## src/rtl/mac_seq_ctrl.sv

```systemverilog
// Dot-product sequencer for one MAC block: takes a command, streams operand beats
// into the MAC, waits for the accumulator to settle and returns C over a valid/ready port.
module mac_seq_ctrl #(
  parameter int MIN_W   = 8,
  parameter int ACC_W   = 32,
  parameter int CONF_W  = 4,
  parameter int LEN_W   = 8,
  parameter int ACC_LAT = 1
) (
  input  logic                    clk,
  input  logic                    rst,
  input  logic                    abort,
  input  logic                    cmd_valid,
  output logic                    cmd_ready,
  input  logic [LEN_W-1:0]        cmd_len,
  input  logic [CONF_W-1:0]       cmd_mode,
  input  logic [ACC_W-1:0]        cmd_init,
  input  logic                    op_valid,
  output logic                    op_ready,
  input  logic [4*MIN_W-1:0]      op_a,
  input  logic [MIN_W-1:0]        op_b,
  output logic                    mac_en,
  output logic                    mac_acc_clr,
  output logic [MIN_W-1:0]        mac_a0,
  output logic [MIN_W-1:0]        mac_a1,
  output logic [MIN_W-1:0]        mac_a2,
  output logic [MIN_W-1:0]        mac_a3,
  output logic [MIN_W-1:0]        mac_b3,
  output logic [ACC_W+CONF_W-1:0] mac_cfg,
  input  logic [ACC_W-1:0]        mac_c,
  output logic                    res_valid,
  input  logic                    res_ready,
  output logic [ACC_W-1:0]        res_data
);

  localparam int DRN_W = $clog2(ACC_LAT + 2);

  typedef enum logic [2:0] {S_IDLE, S_CLEAR, S_STREAM, S_DRAIN, S_DONE} state_t;

  state_t           state, state_nxt;
  logic [LEN_W-1:0] len_q;
  logic [LEN_W-1:0] beat_cnt;
  logic [DRN_W-1:0] drain_cnt;
  logic             cmd_hs, op_hs, res_hs, last_beat, drain_end;

  assign cmd_ready = (state == S_IDLE);
  assign op_ready  = (state == S_STREAM);

  // abort outranks every handshake in the same cycle
  assign cmd_hs    = cmd_valid & cmd_ready & ~abort;
  assign op_hs     = op_valid & op_ready & ~abort;
  assign res_hs    = (state == S_DONE) & res_ready & ~abort;
  assign last_beat = op_hs && ((beat_cnt + LEN_W'(1)) == len_q);
  assign drain_end = (state == S_DRAIN) && (drain_cnt == DRN_W'(ACC_LAT));

  always_comb begin
    state_nxt = state;
    case (state)
      S_IDLE:   if (cmd_hs) state_nxt = S_CLEAR;
      S_CLEAR:  state_nxt = (len_q != '0) ? S_STREAM : S_DRAIN;
      S_STREAM: if (last_beat) state_nxt = S_DRAIN;
      S_DRAIN:  if (drain_end) state_nxt = S_DONE;
      S_DONE:   if (res_hs) state_nxt = S_IDLE;
      default:  state_nxt = S_IDLE;
    endcase
    if (abort) state_nxt = S_IDLE;
  end

  always_ff @(posedge clk) begin
    if (!rst) begin
      state       <= S_IDLE;
      len_q       <= '0;
      beat_cnt    <= '0;
      drain_cnt   <= '0;
      mac_en      <= 1'b0;
      mac_acc_clr <= 1'b0;
      mac_a0      <= '0;
      mac_a1      <= '0;
      mac_a2      <= '0;
      mac_a3      <= '0;
      mac_b3      <= '0;
      mac_cfg     <= '0;
      res_valid   <= 1'b0;
      res_data    <= '0;
    end else begin
      state       <= state_nxt;
      mac_en      <= op_hs;
      mac_acc_clr <= (state_nxt == S_CLEAR);
      res_valid   <= (state_nxt == S_DONE);

      if (cmd_hs) begin
        len_q   <= cmd_len;
        mac_cfg <= {cmd_init, cmd_mode};
      end

      // operand registers hold their last beat through DRAIN and beyond
      if (op_hs) begin
        {mac_a3, mac_a2, mac_a1, mac_a0} <= op_a;
        mac_b3                           <= op_b;
      end

      if (abort || cmd_hs) beat_cnt <= '0;
      else if (op_hs)      beat_cnt <= beat_cnt + LEN_W'(1);

      if (state != S_DRAIN) drain_cnt <= '0;
      else                  drain_cnt <= drain_cnt + DRN_W'(1);

      if (drain_end && !abort) res_data <= mac_c;
    end
  end

endmodule

```

## config.mk

```make
export PLATFORM = asap7
export DESIGN_NAME = mac_seq_ctrl
export DESIGN_NICKNAME = d
export VERILOG_FILES = /design/src/rtl/mac_seq_ctrl.sv
export SDC_FILE = /design/constraint.sdc
export NUM_CORES = 1
export LEC_CHECK = 0
export BUFFER_PORTS_ARGS = -buffer_cell BUFx4_ASAP7_75t_R
export CAP_MARGIN = 25
export CORE_MARGIN = 2
export CORE_UTILIZATION = 42
export CORNER = TC
export DETAILED_ROUTE_END_ITERATION = 16
export PLACE_DENSITY = 0.7
export SYNTH_ARGS = -nofsm -noshare
export SYNTH_HDL_FRONTEND = slang
export SYNTH_SLANG_ARGS = --single-unit
```

## constraint.sdc

```tcl
# times in ps, capacitances in fF
create_clock -name clk -period 350 [get_ports clk]
set_clock_uncertainty 10 [all_clocks]
set_input_delay 35 -clock clk [delete_from_list [all_inputs] [get_ports clk]]
set_output_delay 35 -clock clk [all_outputs]
set_load 10 [all_outputs]
```

# Word-level counts from Yosys, hierarchy flattened
# Cells that the tools add are included.
# totals
reg_bits,132
latch_bits,0
ramBits,0
rom_bits,0
inputBits,122
out_inout_bits,113
word_cells,49
n_memories,0
# classes
addsub,2
multipliers,0
div,0
n_lt_le_gt_ge,0
eq_ne,9
shift,0
n_mux,7
bitwise,8
n_reduce_logical,9
# ops
op,n
3-bit two-way mux,5
3-bit case mux with 5 select lines,1
8-bit by 1-bit adder with 8-bit output (second input constant),1
8-bit == test,1
8-bit nonzero test,1
1-bit AND,6
3-bit by 1-bit == test with 1-bit output (second input constant),2
3-bit by 2-bit == test with 1-bit output (second input constant),2
3-bit == test (second input constant),2
2-bit OR reduction,2
1-bit logical AND,3
3-bit zero test,1
3-bit by 2-bit != test with 1-bit output (second input constant),1
2-bit by 1-bit adder with 2-bit output (second input constant),1
2-bit by 1-bit == test with 1-bit output (second input constant),1
1-bit NOT,2
1-bit zero test,1
1-bit logical OR,1
1-bit two-way mux,1

# Depth between registers and ports, before layout
# Gate-level depths: netlist (run 1).
# logic_depth
ltp_word,8
depth_mapped,9
mapped_depth_nobuf,5

# Worst setup path after synthesis (run 1)
# Ideal clock, no wire load.
# synth_path
path_type,flip-flop to flip-flop
startpoint,reg beat_cnt[0]
endpoint,reg beat_cnt[7]
t_arrival_ps,266.4
t_required_ps,325.3
setup_slack_ps,58.9
stages_incl_launch_ff,8
n_path_buf,2
path_cell_list,DFFHQNx1 -> BUFx6f -> OR3x1 -> BUFx3 -> OR4x1 -> OR3x1 -> XOR2x2 -> AND2x4
# synth_between
elab_chain_len,1
# synth_rtl
item,line,rtl
start: declaration,42,logic [LEN_W-1:0] beat_cnt;
start signal: assignment,103,else if (op_hs) beat_cnt <= beat_cnt + LEN_W'(1);
8-bit by 1-bit adder with 8-bit output,103,
# No other way between the ends.
# A chain may end at the register's enable or synchronous reset.

# Worst setup path in the final report (run 1)
# layout_path
startpoint,reg state[1]
endpoint,reg mac_a3[7]
# layout_between
elab_chain_len,3
# layout_rtl
item,line,rtl
start: declaration,40,"state_t state, state_nxt;"
start signal: assignment,86,state <= state_nxt;
3-bit by 2-bit == test with 1-bit output,47,assign op_ready = (state == S_STREAM);
1-bit AND (2 in series),51,assign op_hs = op_valid & op_ready & ~abort;
end signal: assignment,98,"{mac_a3, mac_a2, mac_a1, mac_a0} <= op_a;"
end: declaration,27,"output logic [MIN_W-1:0] mac_a3,"
# No other way between the ends.

==> flow_summary.toml, run 1 <==
[grt]
grt_pass1_wl_um = 3498
grt_overflow = 0
grt_max_degree = 83
grt_pass1_vias = 6902
grt_use_total_pct = 8.441

[synthesis]
synth-seq-cells = 131
syn-instance-count = 611
ys_async_sr_fraction_pct = 0
yosysUniqueCellTypes = 28
synth_ff_type = "DFFHQNx1"
ys_seq_area_share_pct = 47.85
syn_area_sq_um = 79.83
yosysWarnings = 1
avgSynthCellArea_sq_um = 0.1306
synth_nets = 733

[clock_network]
cts_htree_levels = 4
cts_buffers = 17
clk_pin_slew_ps = 15
insertion_delay_ps = 83
cts_max_path_buffers = 2
clockRootBuffer = "BUFx4"
cts_tree = "done"
cts_resized = 0
clock-sinks = 131

[worst_setup_path]
crit_buf_inv = 1
crit_chain = "OR5x1, BUFx6f, NAND2x1, OA211x2"
crit_fanout = 47
cp_top_family = "simple AND/OR/NAND/NOR gates"
critPathRequiredTime_ps = 408
r2r_start = "state[1]"
r2r_cells = 4
end_kind = "register"
cp_slowest_cell = "OR5x1"
crit_arrival_ps = 379
rr_endpoint = "mac_a3[7]"
r2r_slack_ps = 29
cp-start-kind = "register"
path_class = "register to register"
slowest_delay_ps = 99

[sta]
worst_slew_pin_slew_ps = 115.6
fin_crit_ps = 321.2
hold_viol = 0
setup_tns_ps = 0
maxSlewViolCount = 0
rsz0062_at_grt = "no"
finalWorstSetupSlack_ps = 28.85
relSlewSlack_pct = 63.87
min_period_over_period_pct = 91.76
setup_violations = 0
fmax_mhz = 3114

[placement]
place_congestion = 0.5629
post-dp-hpwl_um = 1599
place_ws_ps = 33.39
port_buffers = 234
dpl.cell_count = 911

[finish]
syn_to_final_growth_pct = 59.94
drive_above_1_share_pct = 61.24
antenna_cells = 0
nFillCells = 857
final_cells = 1181
nets = 1190
fin_util_pct = 68.95

[route]
via_per_inst = 6.155
post_drt_wl_per_cell_um = 1.949
vias = 7269
drc = 0
firstDrtPassIters = 4
drtAntennaViolNets = 0
drt_iter0_drc = 126
routed_wirelength_um = 2302

[floorplanning]
chipWidth_um = 17.79
dieArea_sq_um = 316.3
initial_core_util_pct = 43.11
core_area_sq_um = 185.2
die_y_um = 17.79
pin_count = 235
num_rows = 50

[worst_hold_path]
worstHoldStart = "cmd_valid"
hold_depth = 4
holdPathEnd = "mac_acc_clr"
hp-class = "primary input to register"

[status]
status = "finished clean"

[pwr]
peakVddDrop_uv = 4214
powerDensity_mw_per_mm2 = 9458
p_total_mw = 1.208
cellLeakagePower_nw = 136.8

[flow_run]
maxCapViolCount = 0
## layout by cell type (no fill, tap or decap), types with 8 or more instances in the layout
cell and n:
BUFx3 9, INVx1 121, XNOR2x2 10, DFFHQNx1 131, AND3x1 11, NAND2x1 87, BUFx2 238, BUFx10 17
AND4x1 8, AO21x1 38, OA211x2 117, BUFx4 235
## per-layer routing
metal | share of wire, % | wire [um] | GRT usage [%] | vias up
M1 | - | - | - | 2917
M2 | 34 | 783 | 15.94 | 3746
M5 | 5.5 | 126 | 3.764 | 2
M3 | 48 | 1109 | 16.63 | 449
M4 | 12 | 283 | 5.170 | 155
M7 | 0 | 0 | 0 | -
M6 | 0 | 0 | 0 | 0
## state kept, by name (all words and copies together) (netlist names)
signal	count
mac_cfg	36
mac_a1	8
mac_a2	8
mac_a3	8
state	2
res_data	32
mac_a0	8
drain_cnt	2
beat_cnt	8
res_valid	1
mac_en	1
mac_acc_clr	1
len_q	8
mac_b3	8
## through the flow
step	area, sq um	hold WS (ps)
6_report	127.7	4.128
5_1_grt	127.7	0.4567
4_1_cts	124.2	-20.33
3_5_place_dp	104.1	56.46
3_3_place_gp	104.1	56.13
2_1_floorplan	79.83	27.77
## synth_stat cells (2+ instances only)
library cell  count  area (sq um)
AND4x1            8        0.8165
XNOR2x2          10         1.604
BUFx2            33         2.406
NOR2x1            3        0.2624
NAND2x1          87         7.611
BUFx6f            5        0.7290
OAI21x1           5        0.5832
AND3x1           11        0.9623
BUFx3             8        0.6998
INVx1           121         5.293
OR4x1             3        0.3062
AO21x1           38         3.324
OR2x2             4        0.3499
OR3x1             7        0.6124
BUFx4f            2        0.2333
XOR2x2            4        0.6415
AND2x2            5        0.4374
DFFHQNx1        131         38.20
OA211x2         117         13.65
## logic make-up after synthesis
family	share of synthesized area (%)
xor gates and xnor gates	3.032
DFF	47.85
AOI/OAI and AO/OA	22.43
buffers and inverters	11.82
adders and majority gates	0.1644
and+or+nand+nor	14.70
## timing repair
action	in CTS	in global routing
hold buffers	190	48
hold endpoints to repair	120	25
setup buffers	0	0
## worst register-to-register path: cells and delay by family, from the launching register on
family | cells | stage delay (ps)
simple gates | 2 | 128
flops | 1 | 79
buf+inv | 1 | 60
compound gates | 1 | 30
## area by class of cell
type                            count  area [sq um]  area share (%)
Clock buffer                       22         5.322           4.168
Clock inverter                     10        0.9331          0.7308
Timing Repair Buffer              486         42.75           33.48
Sequential cell                   131         38.20           29.92
Tap cell                          100         2.916           2.284
Inverter                          122         5.365           4.202
Multi-Input combinational cell    310         32.19           25.21
## how the worst max path moves through the flow
| stage | start | to | slack [ps] | cells after the start |
|---|---|---|---|---|
| after floorplan | beat_cnt[0] | beat_cnt[7] | 59 | 7 |
| after global placement | state[1] | mac_a3[7] | 40 | 4 |
| after detailed placement | state[1] | mac_a2[7] | 33 | 4 |
| after CTS | state[1] | mac_a3[1] | 32 | 4 |
| after global routing | state[1] | mac_b3[6] | 19 | 4 |
| final | state[1] | mac_a3[7] | 29 | 4 |
## power breakdown
group | total [mW] | switching (mW) | internal [mW] | leakage (nW)
Clock | 0.540 | 0.199 | 0.340 | 9.33
Combinational | 0.196 | 0.0890 | 0.107 | 98.5
Sequential | 0.472 | 0.0102 | 0.461 | 28.9
(Power assumes the default switching activity.)
==> inputs of run 2 (changes only) <==
==> constraint.sdc (replaced) <==
# times in ps, capacitances in fF
create_clock -name clk -period 310 [get_ports clk]
set_clock_uncertainty 10 [all_clocks]
set_input_delay 31 -clock clk [delete_from_list [all_inputs] [get_ports clk]]
set_output_delay 31 -clock clk [all_outputs]
set_load 10 [all_outputs]
==> run 2 against run 1 <==
Against the previous run: global-route usage up 0.14 points; non-clock buffer count increased by 18; sequential share of layout area down 0.78 points; final area grew 2.7%; total power rose by 20%; worst hold slack improved by 2.0 ps; sequential power increased by 13%; die area did not move; clock power rose by 27%; wire length increased by 3.2%; utilization rose by 1.8 points.
==> flow_summary.toml, run 2 (synthesis gave the netlist of run 1 again) <==
[worst_setup_path]
end_kind = "register"
endpoint = "mac_cfg[19]"
r2r_slack_ps = 2
crit_arrival_ps = 369
rr_endpoint = "mac_cfg[19]"
crit_fanout = 38
r2r_cells = 8
crit_path_start = "state[1]"
critPathRequiredTime_ps = 371
path_class = "register to register"
r2r_start = "state[1]"
cp-start-kind = "register"

[finish]
drive_above_1_share_pct = 62.51
stdcell_area_sq_um = 131.1
final_cells = 1199
antenna_cells = 0
fin_util_pct = 70.80
final_cell_mix = "249 x BUFx2, 235 x BUFx4, 131 x DFFHQNx1, 121 x INVx1, 117 x OA211x2"
nFillCells = 852
reg_top3 = "mac_cfg (36), res_data (32)"
nets = 1208
final_common_cell = "BUFx2"
syn_to_final_growth_pct = 64.22
top_register = "mac_cfg"
largest_reg_flops = 36

[pwr]
powerDensity_mw_per_mm2 = 11040
peakVddDrop_uv = 5413
cellLeakagePower_nw = 142.5

[placement]
port_buffers = 234
place_congestion = 0.5557
place_area_sq_um = 104.7
dpl.cell_count = 915
post-dp-hpwl_um = 1593

[floorplanning]
pin_count = 235
die_y_um = 17.79
chipWidth_um = 17.79
core_area_sq_um = 185.2
num_rows = 50
initial_core_util_pct = 43.11
dieArea_sq_um = 316.3

[sta]
setup_violations = 0
hold_viol = 0
setup_tns_ps = 0
fin_crit_ps = 308.0
hold-worst-slack_ps = 6.137
worst_slew_pin_slew_ps = 126.6
relSlewSlack_pct = 60.44
fmax_mhz = 3246
min_period_over_period_pct = 99.36
maxSlewViolCount = 0

[route]
drt_iter0_drc = 144
drc = 0
via_per_inst = 6.097
routed_wirelength_um = 2375
firstDrtPassIters = 4
wl_m4_um = 295
routed-wl-m3_um = 1158
drtAntennaViolNets = 0
post_drt_wl_per_cell_um = 1.981
m2_length_um = 781
vias = 7310

[clock_network]
cts_htree_levels = 4
clk_pin_slew_ps = 15
cts_max_path_buffers = 2
insertion_delay_ps = 84
cts_tree = "done"
cts_buffers = 17
clock-sinks = 131
clockRootBuffer = "BUFx4"

[grt]
m3_usage_pct = 17.03
grtUsagem4_pct = 5.207
grt_pass1_vias = 6942
grt_max_degree = 76
top_usage_layer = "M3"
grt_use_total_pct = 8.583
grt_pass1_wl_um = 3522
grt_util_m2_pct = 16.25
grt_overflow = 0

[status]
status = "finished clean"

[worst_hold_path]
hp-class = "primary input to register"

[flow_run]
maxCapViolCount = 0
run 2: where the power goes:
part	switching [mW]	total [mW]	internal (mW)
Combinational	0.103	0.229	0.126
Clock	0.228	0.685	0.457
Sequential	0.0122	0.533	0.521
run 2: stage by stage:
stage	setup slack, ps	power [mW]
after CTS	4.575	1.432
final	1.975	1.447
after global placement	22.04	0.7165
after detailed placement	19.87	0.7178
after floorplan	18.92	0.6517
after global routing	-6.772	1.478
run 2: timing repair:
item | in CTS | in global routing
setup buffers | 0 | 2
setup endpoints to repair | 0 | 30
resized for setup | 0 | 10
hold buffers | 190 | 59
hold endpoints to repair | 120 | 30
run 2: layout make-up:
cell class | instances | area, sq um | area share (%)
repair buffers | 504 | 44.66 | 34.07
flip-flops and latches | 131 | 38.20 | 29.14
multi-input cells | 310 | 32.66 | 24.91
clock buffers | 25 | 6.401 | 4.883
inverters | 122 | 5.365 | 4.093
well taps | 100 | 2.916 | 2.224
clock inverters | 7 | 0.8894 | 0.6785
run 2: worst max-delay path, stage by stage (launching register included):
cell	delay, ps
DFFHQNx1	63
BUFx3	30
AND3x4	30
NAND2x1	11
OR2x2	31
BUFx16f	28
NAND2x1	23
OA211x2	30
BUFx2	18
run 2: how the worst min path moves through the flow:
stage	startpoint	to	slack, ps	cells past startpoint
floorplan	cmd_valid	mac_acc_clr	24	1
finish	res_ready	res_valid	6	5
global route	res_ready	res_valid	1	5
detailed placement	cmd_valid	mac_acc_clr	53	2
CTS	op_a[1]	mac_a0[1]	-25	2
global placement	cmd_valid	mac_acc_clr	54	2
run 2: routing by layer:
layer	up-vias	part of all wire, %
M7	-	0
M6	0	0
M4	156	12
M1	2953	-
M3	459	49
M2	3738	33
M5	4	5.9
==> inputs of run 3 (changes only) <==
--- a/config.mk
+++ b/config.mk
@@ -11,7 +11,8 @@
 export CORE_UTILIZATION = 42
 export CORNER = TC
 export DETAILED_ROUTE_END_ITERATION = 16
-export PLACE_DENSITY = 0.7
+export GPL_TIMING_DRIVEN = 0
+export PLACE_DENSITY_LB_ADDON = 0.2
 export SYNTH_ARGS = -nofsm -noshare
 export SYNTH_HDL_FRONTEND = slang
 export SYNTH_SLANG_ARGS = --single-unit
==> run 3 against run 2 <==
Against the previous run: total power fell by 3.5%; worst hold slack improved by 0.60 ps; wire length rose by 2.7%; critical endpoint is now beat_cnt[7]; largest power group unchanged.
==> flow_summary.toml, run 3 (synthesis gave the netlist of run 1 again) <==
[status]
status = "finished clean"

[clock_network]
clock-sinks = 131
cts_resized = 0
cts_htree_levels = 4
cts_max_path_buffers = 2
cts_buffers = 17
clk_pin_slew_ps = 15
clockRootBuffer = "BUFx4"
cts_tree = "done"
post-cts-setup-buffer-count = 0
insertion_delay_ps = 82

[finish]
fin_util_pct = 70.56
syn_to_final_growth_pct = 63.67
ff_latch_area_sq_um = 38.20
multi_input_area_sq_um = 32.19
reg_top3 = "mac_cfg (36), res_data (32)"
top_register = "mac_cfg"
final_cells = 1217
nFillCells = 861
largest_reg_flops = 36
stdcell_area_sq_um = 130.7
final_cell_mix = "273 x BUFx2, 235 x BUFx4, 131 x DFFHQNx1, 121 x INVx1, 117 x OA211x2"
final_common_cell = "BUFx2"
antenna_cells = 0
nets = 1226
drive_above_1_share_pct = 62.49

[worst_hold_path]
hold_depth = 4
hp-class = "primary input to register"
worstHoldStart = "rst"
holdPathEnd = "state[1]"

[worst_setup_path]
cp-start-kind = "register"
rr_endpoint = "beat_cnt[7]"
r2r_start = "beat_cnt[0]"
critPathRequiredTime_ps = 368
crit_fanout = 8
end_kind = "register"
path_class = "register to register"
crit_arrival_ps = 361
r2r_cells = 7
crit_path_start = "beat_cnt[0]"
r2r_slack_ps = 7

[grt]
grt_pass1_wl_um = 3691
grt_use_total_pct = 8.936
grt_max_degree = 17
grt_pass1_vias = 7295
grt_overflow = 0

[sta]
setup_violations = 0
worst_slew_pin_slew_ps = 66.48
hold_viol = 0
fmax_mhz = 3304
setup_tns_ps = 0
relSlewSlack_pct = 79.23
maxSlewViolCount = 0
fin_crit_ps = 302.7
min_period_over_period_pct = 97.63
rsz0062_at_grt = "no"

[pwr]
cellLeakagePower_nw = 141.0
p_total_mw = 1.397
peakVddDrop_uv = 4445
powerDensity_mw_per_mm2 = 10690

[route]
vias = 7500
via_per_inst = 6.163
firstDrtPassIters = 4
routed_wirelength_um = 2440
drtAntennaViolNets = 0
post_drt_wl_per_cell_um = 2.005
drt_iter0_drc = 160
drc = 0

[floorplanning]
core_area_sq_um = 185.2
initial_core_util_pct = 43.11
die_y_um = 17.79
pin_count = 235
dieArea_sq_um = 316.3
chipWidth_um = 17.79
num_rows = 50

[placement]
place_congestion = 0.5806
place_area_sq_um = 106.6
post-dp-hpwl_um = 1741
port_buffers = 234
dpl.cell_count = 945

[flow_run]
maxCapViolCount = 0
==> run 3: layout make-up <==
type / instances / area share, %
clock buffer: 27 / 4.654
buffer: 48 / 3.114
sequential: 131 / 29.24
clock inverter: 5 / 0.3459
multi-input combinational: 310 / 24.64
timing repair buffer: 474 / 31.67
tap: 100 / 2.232
inverter: 122 / 4.107
==> run 3: worst max-delay path by stage <==
stage / to / slack (ps) / cells after the start
after CTS: beat_cnt[7] / 4 / 7
after floorplan: beat_cnt[7] / 19 / 7
after detailed placement: beat_cnt[7] / 8 / 7
after global placement: beat_cnt[7] / 10 / 7
final: beat_cnt[7] / 7 / 7
after global routing: beat_cnt[7] / 2 / 7
==> run 3: critical path, cell delays in order, from the launching register on <==
cell,delay (ps)
DFFHQNx1,52
BUFx6f,24
OR3x1,27
BUFx3,26
OR4x1,51
OR3x1,41
XOR2x2,37
AND2x4,18
==> run 3: what timing repair did <==
item                       4_1_cts  5_1_grt
setup endpoints to repair        0        1
hold buffers                   197       43
hold endpoints to repair       122       23
==> run 3: power breakdown <==
group | switching [mW] | internal (mW) | total, mW
clock | 0.215 | 0.420 | 0.635
sequential | 0.0115 | 0.521 | 0.533
combinational | 0.104 | 0.126 | 0.230
total | 0.331 | 1.07 | 1.40
==> run 3: metrics by stage <==
| stage | setup WS [ps] | hold WS [ps] |
|---|---|---|
| after floorplan | 18.92 | 23.77 |
| after global placement | 10.40 | 51.82 |
| after detailed placement | 7.540 | 52.29 |
| after CTS | 4.480 | -23.74 |
| after global routing | 1.738 | 3.931 |
| final | 7.333 | 6.732 |
==> run 3: routing by layer <==
metal / wire length [um] / share of wire, % / global-route usage [%]
M7: 0 / 0 / 0
M4: 260 / 11 / 4.463
M3: 1207 / 49 / 18.32
M2: 816 / 33 / 16.85
M6: 0 / 0 / 0
M5: 156 / 6.4 / 4.078
